[config.mk]
export PLATFORM = asap7
export DESIGN_NAME = hazard_forward_unit
export DESIGN_NICKNAME = d
export VERILOG_FILES = /design/src/rtl/hazard_forward_unit_pkg.sv /design/src/rtl/hazard_forward_unit_port.sv /design/src/rtl/hazard_forward_unit.sv
export SDC_FILE = /design/constraint.sdc
export NUM_CORES = 1
export LEC_CHECK = 0
export ABC_AREA = 1
export BUFFER_PORTS_ARGS = -buffer_cell BUFx2_ASAP7_75t_R
export CAP_MARGIN = 40
export CELL_PAD_IN_SITES_DETAIL_PLACEMENT = 2
export CELL_PAD_IN_SITES_GLOBAL_PLACEMENT = 2
export CORE_ASPECT_RATIO = 1.1
export CORE_UTILIZATION = 35
export CORNER = BC
export CTS_CLUSTER_SIZE = 30
export DETAILED_ROUTE_END_ITERATION = 7
export PLACE_DENSITY = 0.89
export SLEW_MARGIN = 20
export SYNTH_ARGS = -nofsm -noshare
export SYNTH_HDL_FRONTEND = slang
export SYNTH_SLANG_ARGS = --single-unit
[constraint.sdc]
# times in ps, capacitances in fF
create_clock -name clock -period 580 [get_ports clock]
set_input_delay 29 -clock clock [delete_from_list [all_inputs] [get_ports clock]]
set_output_delay 29 -clock clock [all_outputs]
set_load 2 [all_outputs]
[src/rtl/hazard_forward_unit_pkg.sv]
// Shared pipeline definitions: stage result record, forwarding source codes,
// zero-register id and the saturating counter helper.
package hazard_forward_unit_pkg;

  // Stage records are carried at the pipeline's native operand/register widths.
  localparam int PIPE_DATA_WIDTH   = 32;
  localparam int PIPE_REG_ID_WIDTH = 5;

  localparam logic [PIPE_REG_ID_WIDTH-1:0] ZERO_REG = '0;

  typedef enum logic [1:0] {
    SRC_REGFILE = 2'd0,
    SRC_STAGE   = 2'd1,
    SRC_HELD    = 2'd2,
    SRC_STALL   = 2'd3
  } fwd_src_e;

  typedef struct packed {
    logic [PIPE_REG_ID_WIDTH-1:0] reg_id;
    logic                         ready;
    logic [PIPE_DATA_WIDTH-1:0]   data;
  } stage_result_t;

  function automatic logic [7:0] sat_inc8(input logic [7:0] value);
    return (value == 8'hff) ? value : value + 8'd1;
  endfunction

endpackage

[src/rtl/hazard_forward_unit_port.sv]
// One source-operand port: youngest-first stage lookup plus the registered
// operand, source code and stall bit held for the instruction in decode.
module forward_port
  import hazard_forward_unit_pkg::*;
#(
  parameter int NUM_STAGES   = 3,
  parameter int DATA_WIDTH   = 32,
  parameter int REG_ID_WIDTH = 5
) (
  input  logic                             clock,
  input  logic                             reset,
  input  logic                             flush,
  input  logic                             tag_change,
  input  logic                             used,
  input  logic [REG_ID_WIDTH-1:0]          reg_id,
  input  logic [DATA_WIDTH-1:0]            rf_data,
  input  stage_result_t [NUM_STAGES-1:0]   stages,
  output logic [DATA_WIDTH-1:0]            data,
  output logic [1:0]                       source,
  output logic                             stall,
  output logic                             stall_next
);

  logic [PIPE_REG_ID_WIDTH-1:0] reg_id_ext;
  logic                         active;
  logic                         hit;
  logic                         hit_ready;
  logic [DATA_WIDTH-1:0]        hit_data;
  logic                         lookup_stall;
  logic [DATA_WIDTH-1:0]        lookup_data;
  fwd_src_e                     lookup_src;

  logic [DATA_WIDTH-1:0]        data_d;
  fwd_src_e                     src_q, src_d;

  assign reg_id_ext = PIPE_REG_ID_WIDTH'(reg_id);
  assign active     = used && (reg_id_ext != ZERO_REG);

  // Scanning oldest to youngest lets the lowest-index match overwrite the rest.
  always_comb begin
    hit       = 1'b0;
    hit_ready = 1'b0;
    hit_data  = '0;
    for (int s = NUM_STAGES - 1; s >= 0; s--) begin
      if (stages[s].reg_id == reg_id_ext) begin
        hit       = 1'b1;
        hit_ready = stages[s].ready;
        hit_data  = DATA_WIDTH'(stages[s].data);
      end
    end
  end

  always_comb begin
    lookup_stall = active && hit && !hit_ready;
    lookup_data  = (active && hit && hit_ready) ? hit_data : rf_data;
    lookup_src   = (active && hit && hit_ready) ? SRC_STAGE : SRC_REGFILE;
  end

  // Outputs move only on a new instruction, a stall transition or a flush;
  // a stall exit without a new instruction freezes the operand as "held".
  always_comb begin
    data_d     = data;
    src_d      = src_q;
    stall_next = stall;
    if (flush) begin
      stall_next = 1'b0;
      src_d      = SRC_REGFILE;
    end else if (tag_change) begin
      stall_next = lookup_stall;
      src_d      = lookup_stall ? SRC_STALL : lookup_src;
      data_d     = lookup_data;
    end else if (lookup_stall != stall) begin
      stall_next = lookup_stall;
      if (lookup_stall) begin
        src_d = SRC_STALL;
      end else begin
        src_d  = SRC_HELD;
        data_d = lookup_data;
      end
    end
  end

  always_ff @(negedge clock) begin
    if (reset) begin
      data  <= '0;
      src_q <= SRC_REGFILE;
      stall <= 1'b0;
    end else begin
      data  <= data_d;
      src_q <= src_d;
      stall <= stall_next;
    end
  end

  assign source = src_q;

endmodule

[src/rtl/hazard_forward_unit.sv]
// Operand forwarding / hazard unit: per-port lookup in forward_port, with the
// instruction tag, stall-length counter and stall watchdog kept here.
module hazard_forward_unit
  import hazard_forward_unit_pkg::*;
#(
  parameter int NUM_PORTS        = 2,
  parameter int NUM_STAGES       = 3,
  parameter int DATA_WIDTH       = 32,
  parameter int REG_ID_WIDTH     = 5,
  parameter int MAX_STALL_CYCLES = 15
) (
  input  logic                             clock,
  input  logic                             reset,
  input  logic                             flush,
  input  logic [31:0]                      program_counter,
  input  logic [NUM_PORTS-1:0]             port_used,
  input  logic [NUM_PORTS*REG_ID_WIDTH-1:0] port_reg_id,
  input  logic [NUM_PORTS*DATA_WIDTH-1:0]  port_rf_data,
  input  logic [NUM_STAGES*REG_ID_WIDTH-1:0] stage_reg_id,
  input  logic [NUM_STAGES-1:0]            stage_data_ready,
  input  logic [NUM_STAGES*DATA_WIDTH-1:0] stage_data,
  output logic [NUM_PORTS*DATA_WIDTH-1:0]  forwarded_data,
  output logic [NUM_PORTS*2-1:0]           forward_source,
  output logic                             stall,
  output logic [7:0]                       stall_cycles,
  output logic                             stall_timeout
);

  stage_result_t [NUM_STAGES-1:0] stages;
  logic [31:0]                    tag_q;
  logic                           tag_change;
  logic [NUM_PORTS-1:0]           port_stall;
  logic [NUM_PORTS-1:0]           port_stall_next;
  logic [7:0]                     cycles_d;

  assign tag_change = (program_counter != tag_q);

  for (genvar s = 0; s < NUM_STAGES; s++) begin : g_stage
    assign stages[s].reg_id = PIPE_REG_ID_WIDTH'(stage_reg_id[s*REG_ID_WIDTH +: REG_ID_WIDTH]);
    assign stages[s].ready  = stage_data_ready[s];
    assign stages[s].data   = PIPE_DATA_WIDTH'(stage_data[s*DATA_WIDTH +: DATA_WIDTH]);
  end

  for (genvar p = 0; p < NUM_PORTS; p++) begin : g_port
    forward_port #(
      .NUM_STAGES  (NUM_STAGES),
      .DATA_WIDTH  (DATA_WIDTH),
      .REG_ID_WIDTH(REG_ID_WIDTH)
    ) u_port (
      .clock     (clock),
      .reset     (reset),
      .flush     (flush),
      .tag_change(tag_change),
      .used      (port_used[p]),
      .reg_id    (port_reg_id[p*REG_ID_WIDTH +: REG_ID_WIDTH]),
      .rf_data   (port_rf_data[p*DATA_WIDTH +: DATA_WIDTH]),
      .stages    (stages),
      .data      (forwarded_data[p*DATA_WIDTH +: DATA_WIDTH]),
      .source    (forward_source[p*2 +: 2]),
      .stall     (port_stall[p]),
      .stall_next(port_stall_next[p])
    );
  end

  assign stall = |port_stall;

  // The counter measures one instruction's stall; a new instruction restarts it.
  always_comb begin
    cycles_d = 8'd0;
    if (!flush && !tag_change && (|port_stall_next)) begin
      cycles_d = sat_inc8(stall_cycles);
    end
  end

  always_ff @(negedge clock) begin
    if (reset) begin
      tag_q         <= 32'hffff_ffff;
      stall_cycles  <= 8'd0;
      stall_timeout <= 1'b0;
    end else begin
      tag_q         <= flush ? 32'hffff_ffff : program_counter;
      stall_cycles  <= cycles_d;
      stall_timeout <= stall_timeout | (cycles_d == 8'(MAX_STALL_CYCLES));
    end
  end

endmodule

==> metrics, run 1 <==
RSZ-0062 raised after global routing no; Syn Nets 1407; PostCTS Resize Cnt 0; sequential share of power 0.415; number of fill cells 2609; synth cell count leaders NOR2x1 (207), INVx1 (150), OAI21x1 (138); Cells after Synth 1182; die height 22.7 um; Sum Neg Setup Slack 0 ps; register area 32.4 um^2; P_sw 0.266 mW; synthesized area 136 um^2; hold_buf cts 0; Via density 6.69; leakage 109 nW; port bufs 302; Detailed Place HPWL 3.46 mm; cell area power density 4500 nW/um^2; multi-input logic area 91.1 um^2; crit start category primary input; ys async rst share 0; Worst slew margin 0.715; sequential area share after synthesis 0.238; number of H-tree levels 3; post-route design area 163 um^2; Clock Tree Buf Depth 2; Post-synth top flop DFFLQNx1; switch share 0.362; final setup fails 0; IR drop worst, VDD 0.00142 V; Die X 20.8 um; layout cell share with drive strength beyond 1 0.443; # nets final 1694; worst-skew pair later-pin latency 60 ps; CTS clk-pin slew, worst paths 27 ps; Pint 0.468 mW; Least-Margin Pin Slew 91.3 ps; Required @ worst endpoint 336 ps; initial core utilization 0.353; HP Class flip-flop to flip-flop; overall power 0.734 mW; global route overflow 0; Setup CP Type primary input to flip-flop; status finished, final reports clean; CTS Root Cell BUFx4; setup bufs post-CTS 0; Top Ports 303; count of cell types in the netlist 32; # rows 76; DRT antenna net count 0; placeable core area 385 um^2; Synth area leader DFFLQNx1; area of the die 471 um^2; DP Area 161 um^2; Clk network pwr share 0.245; synth-to-layout area growth 20.1%; wirelength, routed 4.27 mm; Mapped Avg Cell Area 0.115 um^2; Yosys reg bits 111; CP Max Fanout 25; GRT Overall Usage 0.111; CTS sink count 111; Gate power share 0.341; TritonCTS Buffers 9; DR iter-0 viols 40; Fin. Hold Viols 0; total of max-cap violations 0; skew final 7.16 ps; area share of the largest cell type after synthesis 0.238; max-slew violations 0; arrival time at the worst endpoint 275 ps; Worst setup EP type flip-flop; Yosys warning total 1; TritonCTS clock tree done; cell with the most instances after synthesis NOR2x1; Synth area leaders DFFLQNx1 (24%), NOR2x1 (13%), OAI21x1 (12%); DRC Markers 0; Final GP Congestion 0.551; number of global-route vias before repair 11300; Ant. Diodes 0; final hold slack 42.4 ps; routed vias 10900; wire length of the first global-routing pass 6.36 mm; drt pass-1 iters 4; pin count of the biggest net entering global routing 33; routed length per instance 2.62 um
-- routing by layer --
metal / routed length [um] / share of wire / vias up / track usage
M1: - / - / 4274 / -
M2: 1560 / 0.37 / 5912 / 0.221
M3: 2110 / 0.50 / 537 / 0.236
M4: 393 / 0.092 / 160 / 0.0474
M5: 197 / 0.046 / 0 / 0.0337
M6: 0 / 0 / 0 / 0
M7: 0 / 0 / - / 0
-- flip-flops by register name (all words and copies together), names as in the netlist --
signal,count
tag_q,32
g_port.u_port.source,4
g_port.u_port.data,64
stall_timeout,1
g_port.u_port.stall,2
stall_cycles,8
-- stage by stage --
step,cells,utilization,worst slack (ps)
floorplan,1182,-,53.3
global placement,1610,0.418,25.3
detailed placement,1610,0.418,19.6
CTS,1626,0.424,80.3
global route,1626,0.424,61.0
finish,1626,0.424,61.4
-- placed cells by master (no fill, tap or decap), drive strengths merged --
cell / synthesis / layout
OR4: 6 / 6
OA21: 68 / 68
OA211: 1 / 1
AND3: 75 / 75
OR3: 1 / 1
AND2: 78 / 78
AO22: 6 / 6
NAND2: 102 / 102
OAI22: 4 / 4
CKINVDC: 0 / 3
XNOR2: 24 / 24
NOR3: 5 / 5
AO31: 1 / 1
OR2: 29 / 29
XOR2: 43 / 43
AOI21: 14 / 14
NOR2: 235 / 235
INV: 153 / 156
OAI21: 138 / 138
BUF: 60 / 346
DFFLQN: 111 / 111
AND4: 6 / 6
NAND3: 15 / 15
AO21: 7 / 7
-- worst max-delay path: stages --
cell and delay, ps:
BUFx2 16, XOR2x2 26, NOR2x1 17, INVx2 14, NOR2x2 12, NOR2x2 12
NAND2x1 8, NAND2x1 17, NAND2x2 20, BUFx24 28, NAND2x2 17, OAI21x1 11
NOR2x1 13, NOR2x2 10
-- path summary, 6_finish.rpt --
path / start / to / slack (ps) / cells after the start
max reg2reg: tag_q[29]$_SDFF_NP1_ / g_port[0].u_port.data[0]$_SDFFE_NP0P_ / 311 / 10
max: port_reg_id[6] / g_port[1].u_port.data[13]$_SDFFE_NP0P_ / 61 / 14
min reg2reg: stall_timeout$_SDFF_NP0_ / stall_timeout$_SDFF_NP0_ / 42 / 1
min: stall_timeout$_SDFF_NP0_ / stall_timeout$_SDFF_NP0_ / 42 / 1
-- power by group through the flow --
stage	sequential [mW]	combinational, mW	clock (mW)
finish	0.305	0.250	0.180
global route	0.305	0.262	0.191
detailed placement	0.314	0.251	0
CTS	0.305	0.252	0.183
global placement	0.314	0.248	0
floorplan	0.313	0.171	0
-- logic make-up (layout without fill, tap and decap cells) --
kind of cell / after synthesis / after routing / share of synthesized area
AOI/OAI and AO/OA: 239 / 239 / 0.199
DFF: 111 / 111 / 0.238
and+or+nand+nor: 552 / 552 / 0.393
xor gates and xnor gates: 67 / 67 / 0.0797
buffers and inverters: 213 / 505 / 0.0904
-- cell type report --
type / instances / area share
Sequential cell: 111 / 0.198
Clock inverter: 6 / 0.00867
Clock buffer: 10 / 0.00608
Inverter: 153 / 0.0414
Multi-Input combinational cell: 858 / 0.559
Timing Repair Buffer: 336 / 0.160
Tap cell: 152 / 0.0272
(Power assumes the default switching activity.)
==> run 2, diff against run 1 <==
--- a/config.mk
+++ b/config.mk
@@ -11,11 +11,13 @@
 export CELL_PAD_IN_SITES_DETAIL_PLACEMENT = 2
 export CELL_PAD_IN_SITES_GLOBAL_PLACEMENT = 2
 export CORE_ASPECT_RATIO = 1.1
-export CORE_UTILIZATION = 35
+export CORE_UTILIZATION = 36
 export CORNER = BC
+export CTS_BUF_LIST = BUFx4_ASAP7_75t_R BUFx8_ASAP7_75t_R
 export CTS_CLUSTER_SIZE = 30
 export DETAILED_ROUTE_END_ITERATION = 7
-export PLACE_DENSITY = 0.89
+export GPL_TIMING_DRIVEN = 0
+export PLACE_DENSITY = 0.91
 export SLEW_MARGIN = 20
 export SYNTH_ARGS = -nofsm -noshare
 export SYNTH_HDL_FRONTEND = slang
==> metrics, run 2 (same netlist as run 1, synthesis figures left out) <==
biggest regs g_port.u_port.data: 64 flops, tag_q: 32 flops, stall_cycles: 8 flops; worst-skew pair later-pin latency 59 ps; Clk network pwr share 0.245; arrival time at the worst endpoint 279 ps; Final GP Congestion 0.585; number of H-tree levels 3; crit start category primary input; overall power 0.733 mW; sequential share of power 0.416; routed vias 10800; hold_buf cts 0; Clock Tree Buf Depth 2; most common cell after layout, fill and taps aside BUFx2; drt pass-1 iters 3; DRC Markers 0; cell area power density 4450 nW/um^2; routed length per instance 2.59 um; Via density 6.54; switch share 0.363; RSZ-0062 raised after global routing no; CTS Root Cell BUFx4; global route overflow 0; number of fill cells 2553; CTS clk-pin slew, worst paths 27 ps; number of global-route vias before repair 11300; max-slew violations 0; Least-Margin Pin Slew 93.3 ps; GRT Overall Usage 0.113; largest reg by FF count g_port.u_port.data; final setup fails 0; Detailed Place HPWL 3.63 mm; TritonCTS clock tree done; P_sw 0.266 mW; initial core utilization 0.363; synth-to-layout area growth 21.2%; Pint 0.467 mW; pin count of the biggest net entering global routing 23; setup bufs post-CTS 0; total of max-cap violations 0; layout cell share with drive strength beyond 1 0.451; CP Max Fanout 10; status finished, final reports clean; Worst setup EP type flip-flop; DRT antenna net count 0; Gate power share 0.340; wirelength, routed 4.26 mm; DR iter-0 viols 146; leakage 109 nW; Sum Neg Setup Slack 0 ps; IR drop worst, VDD 0.00156 V; commonest non-fill, non-tap cells in the layout BUFx2 (337), NOR2x1 (207), INVx1 (150); PostCTS Resize Cnt 0; Top Ports 303; placeable core area 374 um^2; Fin. Hold Viols 0; Setup CP Type primary input to flip-flop; # nets final 1717; area of the die 459 um^2; Ant. Diodes 0; max FFs per register 64; # rows 75; CTS sink count 111; HP Class flip-flop to flip-flop; wire length of the first global-routing pass 6.32 mm; Die X 20.5 um; die height 22.4 um; port bufs 299; flop2flop setup slack 307 ps; TritonCTS Buffers 9; skew final 6.65 ps; Worst slew margin 0.709; Required @ worst endpoint 338 ps
## run 2: changes by cell type in the layout (fill, tap and decap cells not counted), sizes merged
cell / previous run / this run
CKINVDC: 3 / 4
BUF: 346 / 368
## run 2: final timing paths
| path | startpoint | endpoint | cells after the start |
|---|---|---|---|
| min | stall_timeout$_SDFF_NP0_ | stall_timeout$_SDFF_NP0_ | 1 |
| max | port_reg_id[6] | g_port[1].u_port.data[7]$_SDFFE_NP0P_ | 13 |
| max reg2reg | tag_q[29]$_SDFF_NP1_ | g_port[1].u_port.data[19]$_SDFFE_NP0P_ | 10 |
| min reg2reg | stall_timeout$_SDFF_NP0_ | stall_timeout$_SDFF_NP0_ | 1 |
## run 2: critical path, stage by stage
cell and delay, ps:
BUFx2 15, XOR2x2 22, NOR2x1 18, NAND3x1 26, NAND2x1 25, OAI21x1 13
NAND2x1 18, NAND2x2 28, BUFx12f 27, NAND2x2 11, OAI21x1 10, NOR2x1 12
NOR2x2 10
## run 2: metrics by stage
stage                     hold WS [ps]  worst slack (ps)  cell area [um^2]   util  cells
after floorplan                   40.8              53.3               136      -   1182
after global placement            41.8              4.16               162  0.433   1631
after detailed placement          42.1              1.02               162  0.433   1631
after CTS                         41.3              62.3               165  0.440   1647
after global routing              43.6              50.5               165  0.440   1647
final                             40.8              58.3               165  0.440   1647
## run 2: per-layer routing
layer / wire length [um] / part of all wire / global-route usage / vias to the layer above
M1: - / - / - / 4321
M2: 1480 / 0.35 / 0.222 / 5703
M3: 2050 / 0.48 / 0.232 / 564
M4: 473 / 0.11 / 0.0564 / 183
M5: 251 / 0.059 / 0.0436 / 4
M6: 0 / 0 / 0 / 0
M7: 0 / 0 / 0 / -
## run 2: power groups by stage
| stage | logic, mW | registers (mW) | clock network (mW) |
|---|---|---|---|
| after global placement | 0.247 | 0.314 | 0 |
| final | 0.249 | 0.305 | 0.179 |
| after floorplan | 0.171 | 0.313 | 0 |
| after CTS | 0.251 | 0.305 | 0.184 |
| after detailed placement | 0.250 | 0.314 | 0 |
| after global routing | 0.261 | 0.306 | 0.193 |
## run 2: layout make-up
class / instances / area [um^2] / share of cell area
clock buffers: 9 / 0.919 / 0.00558
well taps: 150 / 4.37 / 0.0266
flip-flops and latches: 111 / 32.4 / 0.197
repair buffers: 299 / 21.8 / 0.132
clock inverters: 7 / 1.69 / 0.0103
multi-input cells: 858 / 91.1 / 0.554
inverters: 153 / 6.74 / 0.0409
plain buffers: 60 / 5.54 / 0.0337
==> run 3, diff against run 2 <==
--- a/config.mk
+++ b/config.mk
@@ -5,7 +5,7 @@
 export SDC_FILE = /design/constraint.sdc
 export NUM_CORES = 1
 export LEC_CHECK = 0
-export ABC_AREA = 1
+export ABC_AREA = 0
 export BUFFER_PORTS_ARGS = -buffer_cell BUFx2_ASAP7_75t_R
 export CAP_MARGIN = 40
 export CELL_PAD_IN_SITES_DETAIL_PLACEMENT = 2
@@ -17,7 +17,7 @@
 export CTS_CLUSTER_SIZE = 30
 export DETAILED_ROUTE_END_ITERATION = 7
 export GPL_TIMING_DRIVEN = 0
-export PLACE_DENSITY = 0.91
+export PLACE_DENSITY = 0.9
 export SLEW_MARGIN = 20
 export SYNTH_ARGS = -nofsm -noshare
 export SYNTH_HDL_FRONTEND = slang
==> metrics, run 3 <==
status finished, final reports clean; drt pass-1 iters 4; Gate power share 0.330; CP cell instances BUFx2, XOR2x2, OR5x1, BUFx3, OA21x2, AOI221x1, NOR3x1, OR2x2, BUFx3, OA211x2; Post-synth top flop DFFLQNx1; commonest non-fill, non-tap cells in the layout BUFx2 (370), INVx1 (115), DFFLQNx1 (111); # rows 70; hold_buf cts 0; register area 32.4 um^2; CTS Root Cell BUFx4; TritonCTS clock tree done; arrival time at the worst endpoint 288 ps; sequential share of power 0.446; routed vias 10700; area of the die 404 um^2; wire length of the first global-routing pass 6.14 mm; Setup CP Type primary input to flip-flop; P_sw 0.229 mW; port bufs 301; count of cell types in the netlist 36; Finished Core Util 0.448; final setup fails 0; post-route insts no fill 1341; most common cell after layout, fill and taps aside BUFx2; TritonCTS Buffers 9; Yosys warning total 1; DRT antenna net count 0; cell area power density 4780 nW/um^2; number of global-route vias before repair 10600; routed length per instance 3.17 um; most frequent CP cell BUFx3; Clk network pwr share 0.224; Top Ports 303; Placed Instances 1326; initial core utilization 0.362; layout cell share with drive strength beyond 1 0.520; DR iter-0 viols 251; Cells after Synth 885; Fin. Hold Viols 0; DP Area 144 um^2; IR drop worst, VDD 0.00144 V; cell with the most instances after synthesis INVx1; synth-to-layout area growth 23.5%; HP Class flip-flop to flip-flop; synthesized area 118 um^2; Worst slew margin 0.761; pin count of the biggest net entering global routing 19; max FFs per register 64; worst-skew pair later-pin latency 55 ps; global route overflow 0; Worst setup EP type flip-flop; Pint 0.468 mW; CP max-delay cell NOR3x1; area share of the largest cell type after synthesis 0.274; Final GP Congestion 0.608; Clock Tree Buf Depth 2; CP delay by family, top simple AND/OR/NAND/NOR gates; setup bufs post-CTS 0; biggest regs g_port.u_port.data: 64 flops, tag_q: 32 flops, stall_cycles: 8 flops; Mapped Avg Cell Area 0.133 um^2; multi-input logic area 74.1 um^2; CTS sink count 111; number of H-tree levels 3; RSZ-0062 raised after global routing no; CP Max Fanout 10; Ant. Diodes 0; Die X 19.3 um; sequential area share after synthesis 0.274; Synth area leader DFFLQNx1; crit start category primary input; placeable core area 326 um^2; leakage 84.9 nW; crit-path max cell delay 42 ps; # nets final 1422; Via density 7.97; GRT Overall Usage 0.126; Buf/Inv on CP 3; switch share 0.328; Yosys reg bits 111; DRC Markers 0; Detailed Place HPWL 3.53 mm; die height 21.0 um; total of max-cap violations 0; wirelength, routed 4.26 mm; Synth area leaders DFFLQNx1 (27%), AOI221x1 (7.3%), OAI21x1 (6.3%); PostCTS Resize Cnt 0; number of fill cells 2132; Least-Margin Pin Slew 76.6 ps; Syn Nets 1110; max-slew violations 0; largest reg by FF count g_port.u_port.data; synth cell count leaders INVx1 (115), DFFLQNx1 (111), BUFx2 (69); ys async rst share 0; Required @ worst endpoint 333 ps; post-route design area 146 um^2; skew final 5.10 ps; final hold slack 42.0 ps; CTS clk-pin slew, worst paths 21 ps
## run 3: changes by cell type in the layout (fill, tap and decap cells not counted), moves of 41 or more
cell	previous run	this run
AND2x2	78	18
AOI221x1	0	42
NAND2x1	72	16
AOI211x1	0	41
OR3x1	1	42
NOR2x1	207	11
AND3x1	75	16
OAI21x1	138	64
## run 3: kinds of logic (layout without fill, tap and decap cells)
family	count (synthesis)	after routing	share of synthesized area
AO/OA/AOI/OAI	348	348	0.403
buffers and inverters	196	512	0.0976
AND/OR/NAND/NOR	158	158	0.127
flip-flops	111	111	0.274
XOR/XNOR	72	72	0.0989
## run 3: power groups by stage
stage               Sequential (mW)  Clock [mW]  Combinational (mW)
finish                        0.310       0.156               0.230
global route                  0.311       0.166               0.239
CTS                           0.310       0.158               0.230
detailed placement            0.320           0               0.229
global placement              0.320           0               0.226
floorplan                     0.318           0               0.147
## run 3: path summary, 6_finish.rpt
path,start,end,slack [ps],cells after the start
hold reg to reg,g_port[1].u_port.source[1]$_SDFFE_NP0P_,g_port[1].u_port.source[1]$_SDFFE_NP0P_,42,1
setup / recovery,port_reg_id[9],g_port[1].u_port.data[17]$_SDFFE_NP0P_,45,10
hold / removal,g_port[1].u_port.source[1]$_SDFFE_NP0P_,g_port[1].u_port.source[1]$_SDFFE_NP0P_,42,1
setup reg to reg,tag_q[28]$_SDFF_NP1_,g_port[1].u_port.data[19]$_SDFFE_NP0P_,289,9
## run 3: area by class of cell
cell class,instances,area share
sequential,111,0.222
multi-input combinational,578,0.508
buffer,81,0.0445
clock inverter,5,0.00500
inverter,115,0.0345
tap,140,0.0280
clock buffer,10,0.00700
timing repair buffer,301,0.151
## run 3: through the flow
| step | total power [mW] | worst slack (ps) | setup TNS [ps] |
|---|---|---|---|
| CTS | 0.699 | 49.5 | 0 |
| detailed placement | 0.550 | -7.05 | -126 |
| global placement | 0.546 | -6.87 | -118 |
| global route | 0.716 | 41.2 | 0 |
| finish | 0.696 | 45.1 | 0 |
| floorplan | 0.465 | 48.8 | 0 |
## run 3: per-layer routing
| layer | wire (um) | GRT usage | vias to the layer above |
|---|---|---|---|
| M1 | - | - | 3932 |
| M2 | 1480 | 0.253 | 5771 |
| M3 | 2000 | 0.255 | 754 |
| M4 | 478 | 0.0538 | 222 |
| M5 | 296 | 0.0534 | 4 |
| M6 | 0 | 0 | 0 |
| M7 | 0 | 0 | - |
